[config.mk]
export PLATFORM = asap7
export DESIGN_NAME = multicycle_ctrl
export DESIGN_NICKNAME = d
export VERILOG_FILES = /design/src/rtl/risc_ctrl_pkg.sv /design/src/rtl/ctrl_decode.sv /design/src/rtl/multicycle_ctrl.sv
export SDC_FILE = /design/constraint.sdc
export NUM_CORES = 1
export LEC_CHECK = 0
export ABC_AREA = 1
export BUFFER_PORTS_ARGS = -buffer_cell BUFx2_ASAP7_75t_R
export CELL_PAD_IN_SITES_DETAIL_PLACEMENT = 1
export CELL_PAD_IN_SITES_GLOBAL_PLACEMENT = 1
export CORE_MARGIN = 1
export CORE_UTILIZATION = 35
export CORNER = BC
export CTS_CLUSTER_SIZE = 40
export DETAILED_ROUTE_END_ITERATION = 8
export PLACE_DENSITY = 0.86
export REMOVE_ABC_BUFFERS = 1
export SYNTH_ARGS = -nofsm -noshare
export SYNTH_HDL_FRONTEND = slang
export SYNTH_SLANG_ARGS = --single-unit
export TNS_END_PERCENT = 5
[constraint.sdc]
# times in ps, capacitances in fF
create_clock -name clk -period 520 [get_ports clk]
set_input_delay 104 -clock clk [delete_from_list [all_inputs] [get_ports clk]]
set_output_delay 104 -clock clk [all_outputs]
set_load 2 [all_outputs]
[src/rtl/risc_ctrl_pkg.sv]
// Shared encodings for the multi-cycle RISC controller: states, mux selects,
// IR type/opcode constants and the decoded instruction class.
package risc_ctrl_pkg;

  typedef enum logic [2:0] {
    S_IDLE   = 3'd0,
    S_FETCH  = 3'd1,
    S_DECODE = 3'd2,
    S_EXEC   = 3'd3,
    S_MEM    = 3'd4,
    S_WB     = 3'd5
  } state_t;

  localparam logic [1:0] PC_PLUS1  = 2'd0;
  localparam logic [1:0] PC_JUMP   = 2'd1;
  localparam logic [1:0] PC_BRANCH = 2'd2;

  localparam logic [1:0] WB_ALU = 2'd0;
  localparam logic [1:0] WB_MDR = 2'd1;
  localparam logic [1:0] WB_PC  = 2'd2;

  localparam logic [1:0] TYPE_R = 2'b00;
  localparam logic [1:0] TYPE_J = 2'b01;
  localparam logic [1:0] TYPE_I = 2'b10;
  localparam logic [1:0] TYPE_S = 2'b11;

  localparam logic [4:0] OP_AND  = 5'd0;
  localparam logic [4:0] OP_ADD  = 5'd1;
  localparam logic [4:0] OP_SUB  = 5'd2;
  localparam logic [4:0] OP_CMP  = 5'd3;
  localparam logic [4:0] OP_J    = 5'd0;
  localparam logic [4:0] OP_JAL  = 5'd1;
  localparam logic [4:0] OP_ANDI = 5'd0;
  localparam logic [4:0] OP_ADDI = 5'd1;
  localparam logic [4:0] OP_LW   = 5'd2;
  localparam logic [4:0] OP_SW   = 5'd3;
  localparam logic [4:0] OP_BEQ  = 5'd4;
  localparam logic [4:0] OP_SLL  = 5'd0;
  localparam logic [4:0] OP_SLR  = 5'd1;
  localparam logic [4:0] OP_SLLV = 5'd2;
  localparam logic [4:0] OP_SLRV = 5'd3;

  typedef enum logic [3:0] {
    C_ALU_REG   = 4'd0,
    C_ALU_IMM   = 4'd1,
    C_SHIFT_IMM = 4'd2,
    C_SHIFT_REG = 4'd3,
    C_LOAD      = 4'd4,
    C_STORE     = 4'd5,
    C_BRANCH    = 4'd6,
    C_JUMP      = 4'd7,
    C_JAL       = 4'd8,
    C_ILLEGAL   = 4'd9
  } iclass_t;

  // Classes whose ALU B operand comes from the immediate/shamt latch.
  function automatic logic uses_imm(iclass_t c);
    return (c == C_ALU_IMM) || (c == C_SHIFT_IMM) || (c == C_LOAD) || (c == C_STORE);
  endfunction

endpackage

[src/rtl/ctrl_decode.sv]
// Combinational IR type/opcode to instruction-class decode.
module ctrl_decode
  import risc_ctrl_pkg::*;
(
  input  logic [1:0] instr_type,
  input  logic [4:0] instr_op,
  output iclass_t    iclass
);

  always_comb begin
    iclass = C_ILLEGAL;
    case (instr_type)
      TYPE_R: if (instr_op <= OP_CMP) iclass = C_ALU_REG;
      TYPE_J: begin
        if (instr_op == OP_J)        iclass = C_JUMP;
        else if (instr_op == OP_JAL) iclass = C_JAL;
      end
      TYPE_I: begin
        case (instr_op)
          OP_ANDI, OP_ADDI: iclass = C_ALU_IMM;
          OP_LW:            iclass = C_LOAD;
          OP_SW:            iclass = C_STORE;
          OP_BEQ:           iclass = C_BRANCH;
          default:          iclass = C_ILLEGAL;
        endcase
      end
      TYPE_S: begin
        case (instr_op)
          OP_SLL, OP_SLR:   iclass = C_SHIFT_IMM;
          OP_SLLV, OP_SLRV: iclass = C_SHIFT_REG;
          default:          iclass = C_ILLEGAL;
        endcase
      end
    endcase
  end

endmodule

[src/rtl/multicycle_ctrl.sv]
// Multi-cycle main controller: FETCH/DECODE/EXEC/MEM/WB sequencing with
// memory ready handshakes and datapath enable/select generation.
module multicycle_ctrl
  import risc_ctrl_pkg::*;
(
  input  logic       clk,
  input  logic       rst_n,
  input  logic       run,
  input  logic [1:0] instr_type,
  input  logic [4:0] instr_op,
  input  logic       alu_zero,
  input  logic       imem_ready,
  input  logic       dmem_ready,
  output logic       imem_req,
  output logic       ir_we,
  output logic       ab_we,
  output logic       alu_src_b,
  output logic       alu_out_we,
  output logic       pc_we,
  output logic [1:0] pc_src,
  output logic       dmem_req,
  output logic       dmem_we,
  output logic       mdr_we,
  output logic       reg_we,
  output logic [1:0] wb_sel,
  output logic       retire,
  output logic       illegal,
  output logic [2:0] state
);

  state_t  state_q, state_d, boundary;
  iclass_t iclass;

  ctrl_decode u_decode (
    .instr_type (instr_type),
    .instr_op   (instr_op),
    .iclass     (iclass)
  );

  always_ff @(posedge clk or negedge rst_n) begin
    if (!rst_n) state_q <= S_IDLE;
    else        state_q <= state_d;
  end

  assign state    = state_q;
  assign boundary = run ? S_FETCH : S_IDLE;

  always_comb begin
    state_d    = state_q;
    imem_req   = 1'b0;
    ir_we      = 1'b0;
    ab_we      = 1'b0;
    alu_src_b  = 1'b0;
    alu_out_we = 1'b0;
    pc_we      = 1'b0;
    pc_src     = PC_PLUS1;
    dmem_req   = 1'b0;
    dmem_we    = 1'b0;
    mdr_we     = 1'b0;
    reg_we     = 1'b0;
    wb_sel     = WB_ALU;
    retire     = 1'b0;
    illegal    = 1'b0;
    case (state_q)
      S_IDLE: if (run) state_d = S_FETCH;
      S_FETCH: begin
        imem_req = 1'b1;
        if (imem_ready) begin
          ir_we   = 1'b1;
          pc_we   = 1'b1;
          pc_src  = PC_PLUS1;
          state_d = S_DECODE;
        end
      end
      S_DECODE: begin
        ab_we = 1'b1;
        case (iclass)
          C_ILLEGAL: begin
            illegal = 1'b1;
            retire  = 1'b1;
            state_d = boundary;
          end
          C_JUMP, C_JAL: begin
            pc_we   = 1'b1;
            pc_src  = PC_JUMP;
            retire  = 1'b1;
            state_d = boundary;
            // PC already holds PC+1 from FETCH, so the link value is ready.
            if (iclass == C_JAL) begin
              reg_we = 1'b1;
              wb_sel = WB_PC;
            end
          end
          default: state_d = S_EXEC;
        endcase
      end
      S_EXEC: begin
        alu_out_we = 1'b1;
        alu_src_b  = uses_imm(iclass);
        case (iclass)
          C_BRANCH: begin
            pc_we   = alu_zero;
            pc_src  = PC_BRANCH;
            retire  = 1'b1;
            state_d = boundary;
          end
          C_LOAD, C_STORE: state_d = S_MEM;
          default:         state_d = S_WB;
        endcase
      end
      S_MEM: begin
        dmem_req = 1'b1;
        dmem_we  = (iclass == C_STORE);
        if (dmem_ready) begin
          if (iclass == C_STORE) begin
            retire  = 1'b1;
            state_d = boundary;
          end else begin
            mdr_we  = 1'b1;
            state_d = S_WB;
          end
        end
      end
      S_WB: begin
        reg_we  = 1'b1;
        wb_sel  = (iclass == C_LOAD) ? WB_MDR : WB_ALU;
        retire  = 1'b1;
        state_d = boundary;
      end
      default: state_d = S_IDLE;
    endcase
  end

endmodule

== Word-level counts from Yosys, hierarchy flattened ==
Index checks and enable logic that the tools add are counted.
Storage, ports and cells
  flip-flop bits (word level): 3
  input bits: 13
  output and inout port bits: 19
Cells by class
  $lt $le $gt $ge: 1
  equal/unequal tests: 23
  mux-type cells: 45
  reduce and logical (&&, ||, !) cells: 12
Operators with widths (number)
  $pmux W4 S4: 2
  $mux W1: 25
  $pmux W3 S6: 1
  $eq A4 B3 Y1 const B: 4
  $mux W3: 4
  $eq A5 B2 Y1 const B: 2
  $eq A4 B4 Y1 const B: 2
  $mux W2: 4
  $mux W4: 2
  $pmux W2 S2: 2
  $pmux W4 S2: 1
  $reduce_or A2 Y1: 4
  $eq A3 B2 Y1 const B: 2
  $eq A3 B3 Y1 const B: 2
  $ne A2 B2 Y1 const B: 3
  $pmux W3 S2: 1
  $eq A5 B1 Y1 const B: 1
  $eq A5 B3 Y1 const B: 1
  $le A5 B2 Y1 const B: 1
  $logic_not A5 Y1: 1
  $eq A2 B2 Y1 const B: 2
  $eq A4 B1 Y1 const B: 1
  $eq A4 B2 Y1 const B: 1
  $pmux W1 S4: 1
  9 further kinds: 11

== Logic depth before layout (Yosys ltp) ==
Gate-level depths: netlist (run 1).
  word-level depth: 9
  mapped depth: 10
  mapped depth without buffers: 9

== By module ==
A second synthesis (run 1) with hierarchy kept.
Unflattened totals
  cell total of the unflattened synthesis: 116
  area, all modules: 12.655 sq um
By module, submodules not included
  multicycle_ctrl: times used 1, cells each 83, area an instance 9.448 sq um
  ctrl_decode: times used 1, cells each 33, area an instance 3.208 sq um

== Worst setup path after synthesis (run 1) ==
Ideal clock, no wire load.
  path kind: input to output
  from: input instr_type[0]
  to: output mdr_we
  arrival: 228.4 ps
  data required time: 416.0 ps
  path slack: 187.6 ps
  cell stages on the path: 10
  path buffers: 1
  cell sequence: BUFx6f -> INVx3 -> NAND2x2 -> NOR3x2 -> NOR2x2 -> INVx3 -> NOR2x2 -> INVx3 -> OAI21x1 -> NOR2x1
Between the ends
  longest elaborated chain between the ends: 6
  elaborated cells between the ends (all ways): 9
  those cells by class: eq/ne: 4; mux: 4; reduce/logical: 1
Ends and longest elaborated chain
  start: declaration: line multicycle_ctrl.sv:9  | input logic [1:0] instr_type,
  $eq A2 B2 Y1 (tied with other cells): line ctrl_decode.sv:12  | case (instr_type)
  $pmux W4 S4 (*): line ctrl_decode.sv:12
  $eq A4 B3 Y1 (*): line multicycle_ctrl.sv:115  | if (iclass == C_STORE) begin
  $mux W1 (*): line multicycle_ctrl.sv:115
  $mux W1 (*): line multicycle_ctrl.sv:114  | if (dmem_ready) begin
  $mux W1 (*): line multicycle_ctrl.sv:64  | case (state_q)
  end: declaration: line multicycle_ctrl.sv:23  | output logic mdr_we,
Mark *: on every way between the ends. The rest lies on a longest branch, timed or not.

== Final worst setup path (run 1) ==
  from: input instr_op[3]
  to: output mdr_we
Between the ends
  longest elaborated chain between the ends: 8
  elaborated cells between the ends (all ways): 18
  those cells by class: order compare: 1; eq/ne: 5; mux: 9; reduce/logical: 3
Ends and longest elaborated chain
  start: declaration: line multicycle_ctrl.sv:10  | input logic [4:0] instr_op,
  $eq A5 B1 Y1 (tied with other cells): line ctrl_decode.sv:16, ctrl_decode.sv:19, ctrl_decode.sv:28
  $reduce_or A2 Y1 (tied with other cells): line ctrl_decode.sv:19, ctrl_decode.sv:28
  $pmux W4 S4 (tied with other cells): line ctrl_decode.sv:19  | case (instr_op)
  $pmux W4 S4 (*): line ctrl_decode.sv:12
  $eq A4 B3 Y1 (*): line multicycle_ctrl.sv:115
  $mux W1 (*): line multicycle_ctrl.sv:115
  $mux W1 (*): line multicycle_ctrl.sv:114
  $mux W1 (*): line multicycle_ctrl.sv:64
Marked as above.

==> metrics.yaml, run 1 <==
timing:
  rsz0062_at_grt: "no"
  worst_pin_slew_ps: 55.7
  drv_slew: 0
  fin_setup_tns_ps: 0
  hold_viol_final: 0
  fin_ws_ps: 153
  finalSetupViolCount: 0
  fin_crit_sh: 0.705
  min_period_ps: 367
  max_freq_ghz: 2.73
  slew_headroom: 0.826
  finClkSkew_ps: 1.12
grt:
  overflow: 0
  grt_pass1_vias: 1069
  grt_max_degree: 8
  grtUsageTotal: 0.0564
  grt_pass1_wl_um: 489
clock_network:
  root_buffer: "BUFx2"
  clk_pin_slew_worst_paths_ps: 7
  cts.sinks: 3
  clk_latency_ps: 25
  ctsResizeCount: 0
  clk_path_buf_depth: 2
  cts_buffers: 3
  cts_max_level: 1
  cts_setup_buffers: 0
  tritoncts: "done"
  ctsHoldBuffers: 0
floorplan:
  coreArea_sq_um: 35.6
  initial_utilization: 0.357
  die_w_um: 8.03
  die_h_um: 8.03
  ioPinCount: 32
  rows: 22
  floorplan.die_area_sq_um: 64.5
detailed_routing:
  drt-m2-wl_um: 109
  wl_m4_um: 14
  wl_per_cell_um: 1.40
  drc: 0
  dr.max_layer_used: "M5"
  drt-total-wl_um: 268
  via_per_inst: 5.07
  via_count: 973
  dr.pass1.iters: 2
  m3_length_um: 141
  drtIter0Drc: 9
  antenna_left: 0
logic_synthesis:
  syn_area_per_cell_sq_um: 0.111
  ys_types: 24
  ys_warn_count: 1
  syn_inst: 115
  synth-seq-cells: 3
  ys_seq_area_frac: 0.0893
  syn_area_sq_um: 12.7
placed_design:
  hpwl_um: 260
  dpl_worst_slack_ps: 152
  gp_congestion: 0.488
  port_buffers: 31
worst_setup_path:
  critPathKind: "in -> out"
  start_kind: "input port"
  cp_max_fo: 6
  end_kind: "output port"
  cp.arrival_ps: 263
  critPathRequiredTime_ps: 416
finish:
  largest_reg_flops: 3
  area.growth.synth_to_final_pct: 27.8
  layout-drive-gt1-share: 0.439
  mostFrequentLayoutCells: "BUFx2 (35), INVx1 (14), NOR2x1 (13), AOI21x1 (13), NAND2x1 (9)"
  diodes: 0
  nNetsFinal: 162
  final_common_cell: "BUFx2"
outcome:
  status: "finished clean"
run:
  cap_violations: 0
power:
  worst_ir_drop_vdd_mv: 2.46
  power_density_nw_per_um2: 9040
  p_leak_nw: 9.47
hold_path:
  hold_path.class: "reg -> reg"
==> cell type report <==
| cell class | instances | area, sq um |
|---|---|---|
| multi-input cells | 83 | 9.91 |
| fillers | 283 | 19.3 |
| clock buffers | 4 | 0.292 |
| repair buffers | 31 | 2.26 |
| inverters | 24 | 1.25 |
| tie cells | 3 | 0.131 |
| flip-flops and latches | 3 | 1.14 |
| well taps | 44 | 1.28 |
==> Yosys cell counts (all sizes together) <==
master / number / area [sq um]
AO21: 4 / 0.350
AND3: 6 / 0.642
NOR3: 6 / 1.09
AND2: 2 / 0.175
INV: 24 / 1.25
OR3: 2 / 0.175
TIEHI: 1 / 0.0437
OAI21: 7 / 0.816
NAND3: 6 / 1.09
DFFASRHQN: 3 / 1.14
OR2: 1 / 0.0875
NOR2: 21 / 2.30
BUF: 4 / 0.379
NAND2: 15 / 1.66
AOI21: 13 / 1.52
==> path summary, 6_finish.rpt <==
path	startpoint	to	slack [ps]	depth (start not counted)
setup / recovery	instr_op[3]	mdr_we	153	11
hold / removal	state[2]	state[2]	71	2
setup reg to reg	state[1]	state[2]	327	8
hold reg to reg	state[2]	state[2]	71	2
max in group asynchronous	rst_n	state[1]	437	1
min in group asynchronous	rst_n	state[0]	72	1
==> report_power, final <==
group          switching [W]  total [W]  internal (W)  leakage (nW)
Combinational      0.0000674   0.000111     0.0000433          8.96
Clock             0.00000440  0.0000144     0.0000100         0.174
Sequential        0.00000741  0.0000220     0.0000146         0.340
==> metrics by stage <==
step / utilization / hold slack (ps) / instances / power, W / instance area [sq um]
3_5_place_dp: 0.449 / 70.8 / 188 / 0.000134 / 16.0
6_report: 0.457 / 70.7 / 192 / 0.000147 / 16.3
4_1_cts: 0.457 / 71.2 / 192 / 0.000149 / 16.3
2_1_floorplan: - / 66.2 / 113 / 0.000106 / 12.4
5_1_grt: 0.457 / 71.5 / 192 / 0.000154 / 16.3
3_3_place_gp: 0.449 / 70.4 / 188 / 0.000132 / 16.0
==> logic make-up (layout without fill, tap and decap cells) <==
family	after synthesis	after routing	synth area share
buf+inv	28	59	0.128
flops	3	3	0.0893
compound gates	24	24	0.211
simple gates	59	59	0.568
other cells	1	3	0.00344
==> worst max-delay path, stage by stage <==
cell	delay [ps]
BUFx2	15
NOR2x2	22
NAND2x2	16
NOR3x2	19
NOR2x2	17
INVx3	7
NOR2x2	11
INVx3	7
OAI21x1	16
NOR2x1	9
BUFx2	16
==> layer usage <==
layer,vias up,GRT usage
M7,-,0
M6,0,0
M5,0,0.00793
M4,6,0.0138
M3,38,0.128
M2,509,0.119
M1,420,-
No activity file was read; power rests on OpenSTA's default activity.
==> run 2, diff against run 1 <==
Settings changed: ABC_AREA 1 to 0, CORE_UTILIZATION 35 to 34, PLACE_DENSITY 0.86 to 0.92.
Clock period 520 ps to 360 ps, I/O delays scaled along.
==> metrics.yaml, run 2 <==
floorplan:
  die_h_um: 7.09  # was 8.03 um
  floorplan.die_area_sq_um: 50.3  # was 64.5 sq um
  coreArea_sq_um: 24.4  # was 35.6 sq um
  ioPinCount: 32  # unchanged
  rows: 18  # was 22
  die_w_um: 7.09  # was 8.03 um
  initial_utilization: 0.361  # was 0.357
worst_setup_path:
  cp_max_fo: 7  # was 6
  start_kind: "input port"  # unchanged
  end_kind: "output port"  # unchanged
  critPathKind: "in -> out"  # unchanged
  cp.arrival_ps: 247  # was 263 ps
  critPathRequiredTime_ps: 288  # was 416 ps
grt:
  grt_pass1_vias: 918  # was 1069
  grtUsageTotal: 0.0626  # was 0.0564
  grt_max_degree: 10  # was 8
  overflow: 0  # unchanged
  grt_pass1_wl_um: 409  # was 489 um
power:
  p_leak_nw: 6.88  # was 9.47 nW
  worst_ir_drop_vdd_mv: 5.44  # was 2.46 mV
  power_density_nw_per_um2: 15600  # was 9040 nW/um^2
clock_network:
  clk_latency_ps: 26  # was 25 ps
  cts_max_level: 1  # unchanged
  clk_path_buf_depth: 2  # unchanged
  cts_buffers: 3  # unchanged
  ctsHoldBuffers: 0  # unchanged
  cts_setup_buffers: 0  # unchanged
  cts.sinks: 3  # unchanged
  root_buffer: "BUFx2"  # unchanged
  tritoncts: "done"  # unchanged
  ctsResizeCount: 0  # unchanged
  clk_pin_slew_worst_paths_ps: 8  # was 7 ps
timing:
  hold_viol_final: 0  # unchanged
  min_period_ps: 319
  worst_pin_slew_ps: 61.0  # was 55.7 ps
  max_freq_ghz: 3.13
  rsz0062_at_grt: "no"  # unchanged
  drv_slew: 0  # unchanged
  fin_setup_tns_ps: 0  # unchanged
  finalSetupViolCount: 0  # unchanged
  finClkSkew_ps: 1.42  # was 1.12 ps
  fin_crit_sh: 0.886
  slew_headroom: 0.809  # was 0.826
logic_synthesis:
  ys.flop_type: "DFFASRHQNx1"  # unchanged
  synthTopCellsByArea: "DFFASRHQNx1 (13%), OA21x2 (9.3%), AND3x1 (8.9%)"  # was AOI21x1 (12%), NOR2x2 (9.2%), NOR2x1 (8.9%)
  ys_warn_count: 1  # unchanged
  synth_largest_area_cell: "DFFASRHQNx1"  # was AOI21x1
  synth-seq-cells: 3  # unchanged
  synthTopCellsByCount: "INVx1 (12), AND3x1 (9), AO21x1 (8), OA21x2 (8), OR4x1 (6)"  # was INVx1 (14), AOI21x1 (13), NOR2x1 (13)
  syn_area_per_cell_sq_um: 0.104  # was 0.111 sq um
  syn_inst: 85  # was 115
  ys_types: 27  # was 24
  syn_area_sq_um: 8.81  # was 12.7 sq um
  ys_seq_area_frac: 0.129  # was 0.0893
  yosysTopAreaCellShare: 0.129  # was 0.119
  post-synth-top-count-cell: "INVx1"  # unchanged
  async_reset_ff_frac: 1.00  # unchanged
placed_design:
  hpwl_um: 209  # was 260 um
  port_buffers: 31  # unchanged
  gp_congestion: 0.468  # was 0.488
  dp.cells: 149  # was 188
detailed_routing:
  via_per_inst: 5.93  # was 5.07
  drt-total-wl_um: 243  # was 268 um
  wl_per_cell_um: 1.59  # was 1.40 um
  drtIter0Drc: 12  # was 9
  dr.pass1.iters: 2  # unchanged
  via_count: 907  # was 973
  drc: 0  # unchanged
  antenna_left: 0  # unchanged
finish:
  layout-drive-gt1-share: 0.462  # was 0.439
  area.growth.synth_to_final_pct: 37.8  # was 27.8%
  largest_reg_flops: 3  # unchanged
  fin_cells: 153  # was 192
  diodes: 0  # unchanged
  nNetsFinal: 131  # was 162
  n_fill_cell: 207  # was 283
  mostFrequentLayoutCells: "BUFx2 (35), INVx1 (12), AND3x1 (9)"  # was BUFx2 (35), INVx1 (14), NOR2x1 (13), AOI21x1 (13), NAND2x1 (9)
  final_common_cell: "BUFx2"  # unchanged
outcome:
  status: "finished clean"  # unchanged
run:
  cap_violations: 0  # unchanged
hold_path:
  hold_path.class: "in -> async"  # was reg -> reg
[run 2: critical path, stage by stage]
cell	delay (ps)
BUFx2	18
OR4x1	37
OR4x2	41
AND2x4	20
NAND2x2	12
AND5x2	30
BUFx2	15
[run 2: power breakdown]
part           total (W)  switching, W  internal (W)
Clock          0.0000215    0.00000703     0.0000145
Sequential     0.0000360     0.0000147     0.0000212
Combinational   0.000132     0.0000698     0.0000625
[run 2: cell families (layout without fill, tap and decap cells)]
logic type	count (synthesis)	in the layout	synth area share
AND/OR/NAND/NOR	39	39	0.455
flip-flops	3	3	0.129
other	1	3	0.00497
AO/OA/AOI/OAI	24	24	0.303
buffers and inverters	18	48	0.108
[run 2: final cells by class]
cell class / instances / area [sq um] / share of cell area
Clock buffer: 4 / 0.292 / 0.0240
Tie cell: 3 / 0.131 / 0.0108
Tap cell: 36 / 1.05 / 0.0865
Timing Repair Buffer: 31 / 2.26 / 0.186
Sequential cell: 3 / 1.14 / 0.0937
Multi-Input combinational cell: 63 / 6.68 / 0.550
Inverter: 13 / 0.583 / 0.0481
[run 2: through the flow]
stage / hold WS, ps / instance area, sq um / setup slack [ps] / total power (W) / util
CTS: 38.5 / 12.1 / 41.3 / 0.000191 / 0.497
floorplan: 47.0 / 8.53 / 80.2 / 0.000131 / -
finish: 38.7 / 12.1 / 41.0 / 0.000190 / 0.497
detailed placement: 50.4 / 11.8 / 41.5 / 0.000169 / 0.485
global route: 37.9 / 12.1 / 36.9 / 0.000199 / 0.497
global placement: 50.7 / 11.8 / 42.7 / 0.000168 / 0.485
[run 2: path summary, 6_finish.rpt]
kind | from | endpoint | slack, ps | cells after the start
max | instr_op[1] | wb_sel[0] | 41 | 7
min | rst_n | state[1] | 39 | 1
max reg2reg | state[2] | state[0] | 180 | 5
min reg2reg | state[0] | state[0] | 51 | 1
max in group asynchronous | rst_n | state[2] | 310 | 1
min in group clk | state[0] | state[0] | 51 | 1
[run 2: layer usage]
metal	part of all wire	wire length, um	track usage	vias up
M1	-	-	-	366
M2	0.38	92	0.129	476
M3	0.45	110	0.123	54
M4	0.11	27	0.0259	11
M5	0.049	12	0.0290	0
M6	0	0	0	0
M7	0	0	0	-
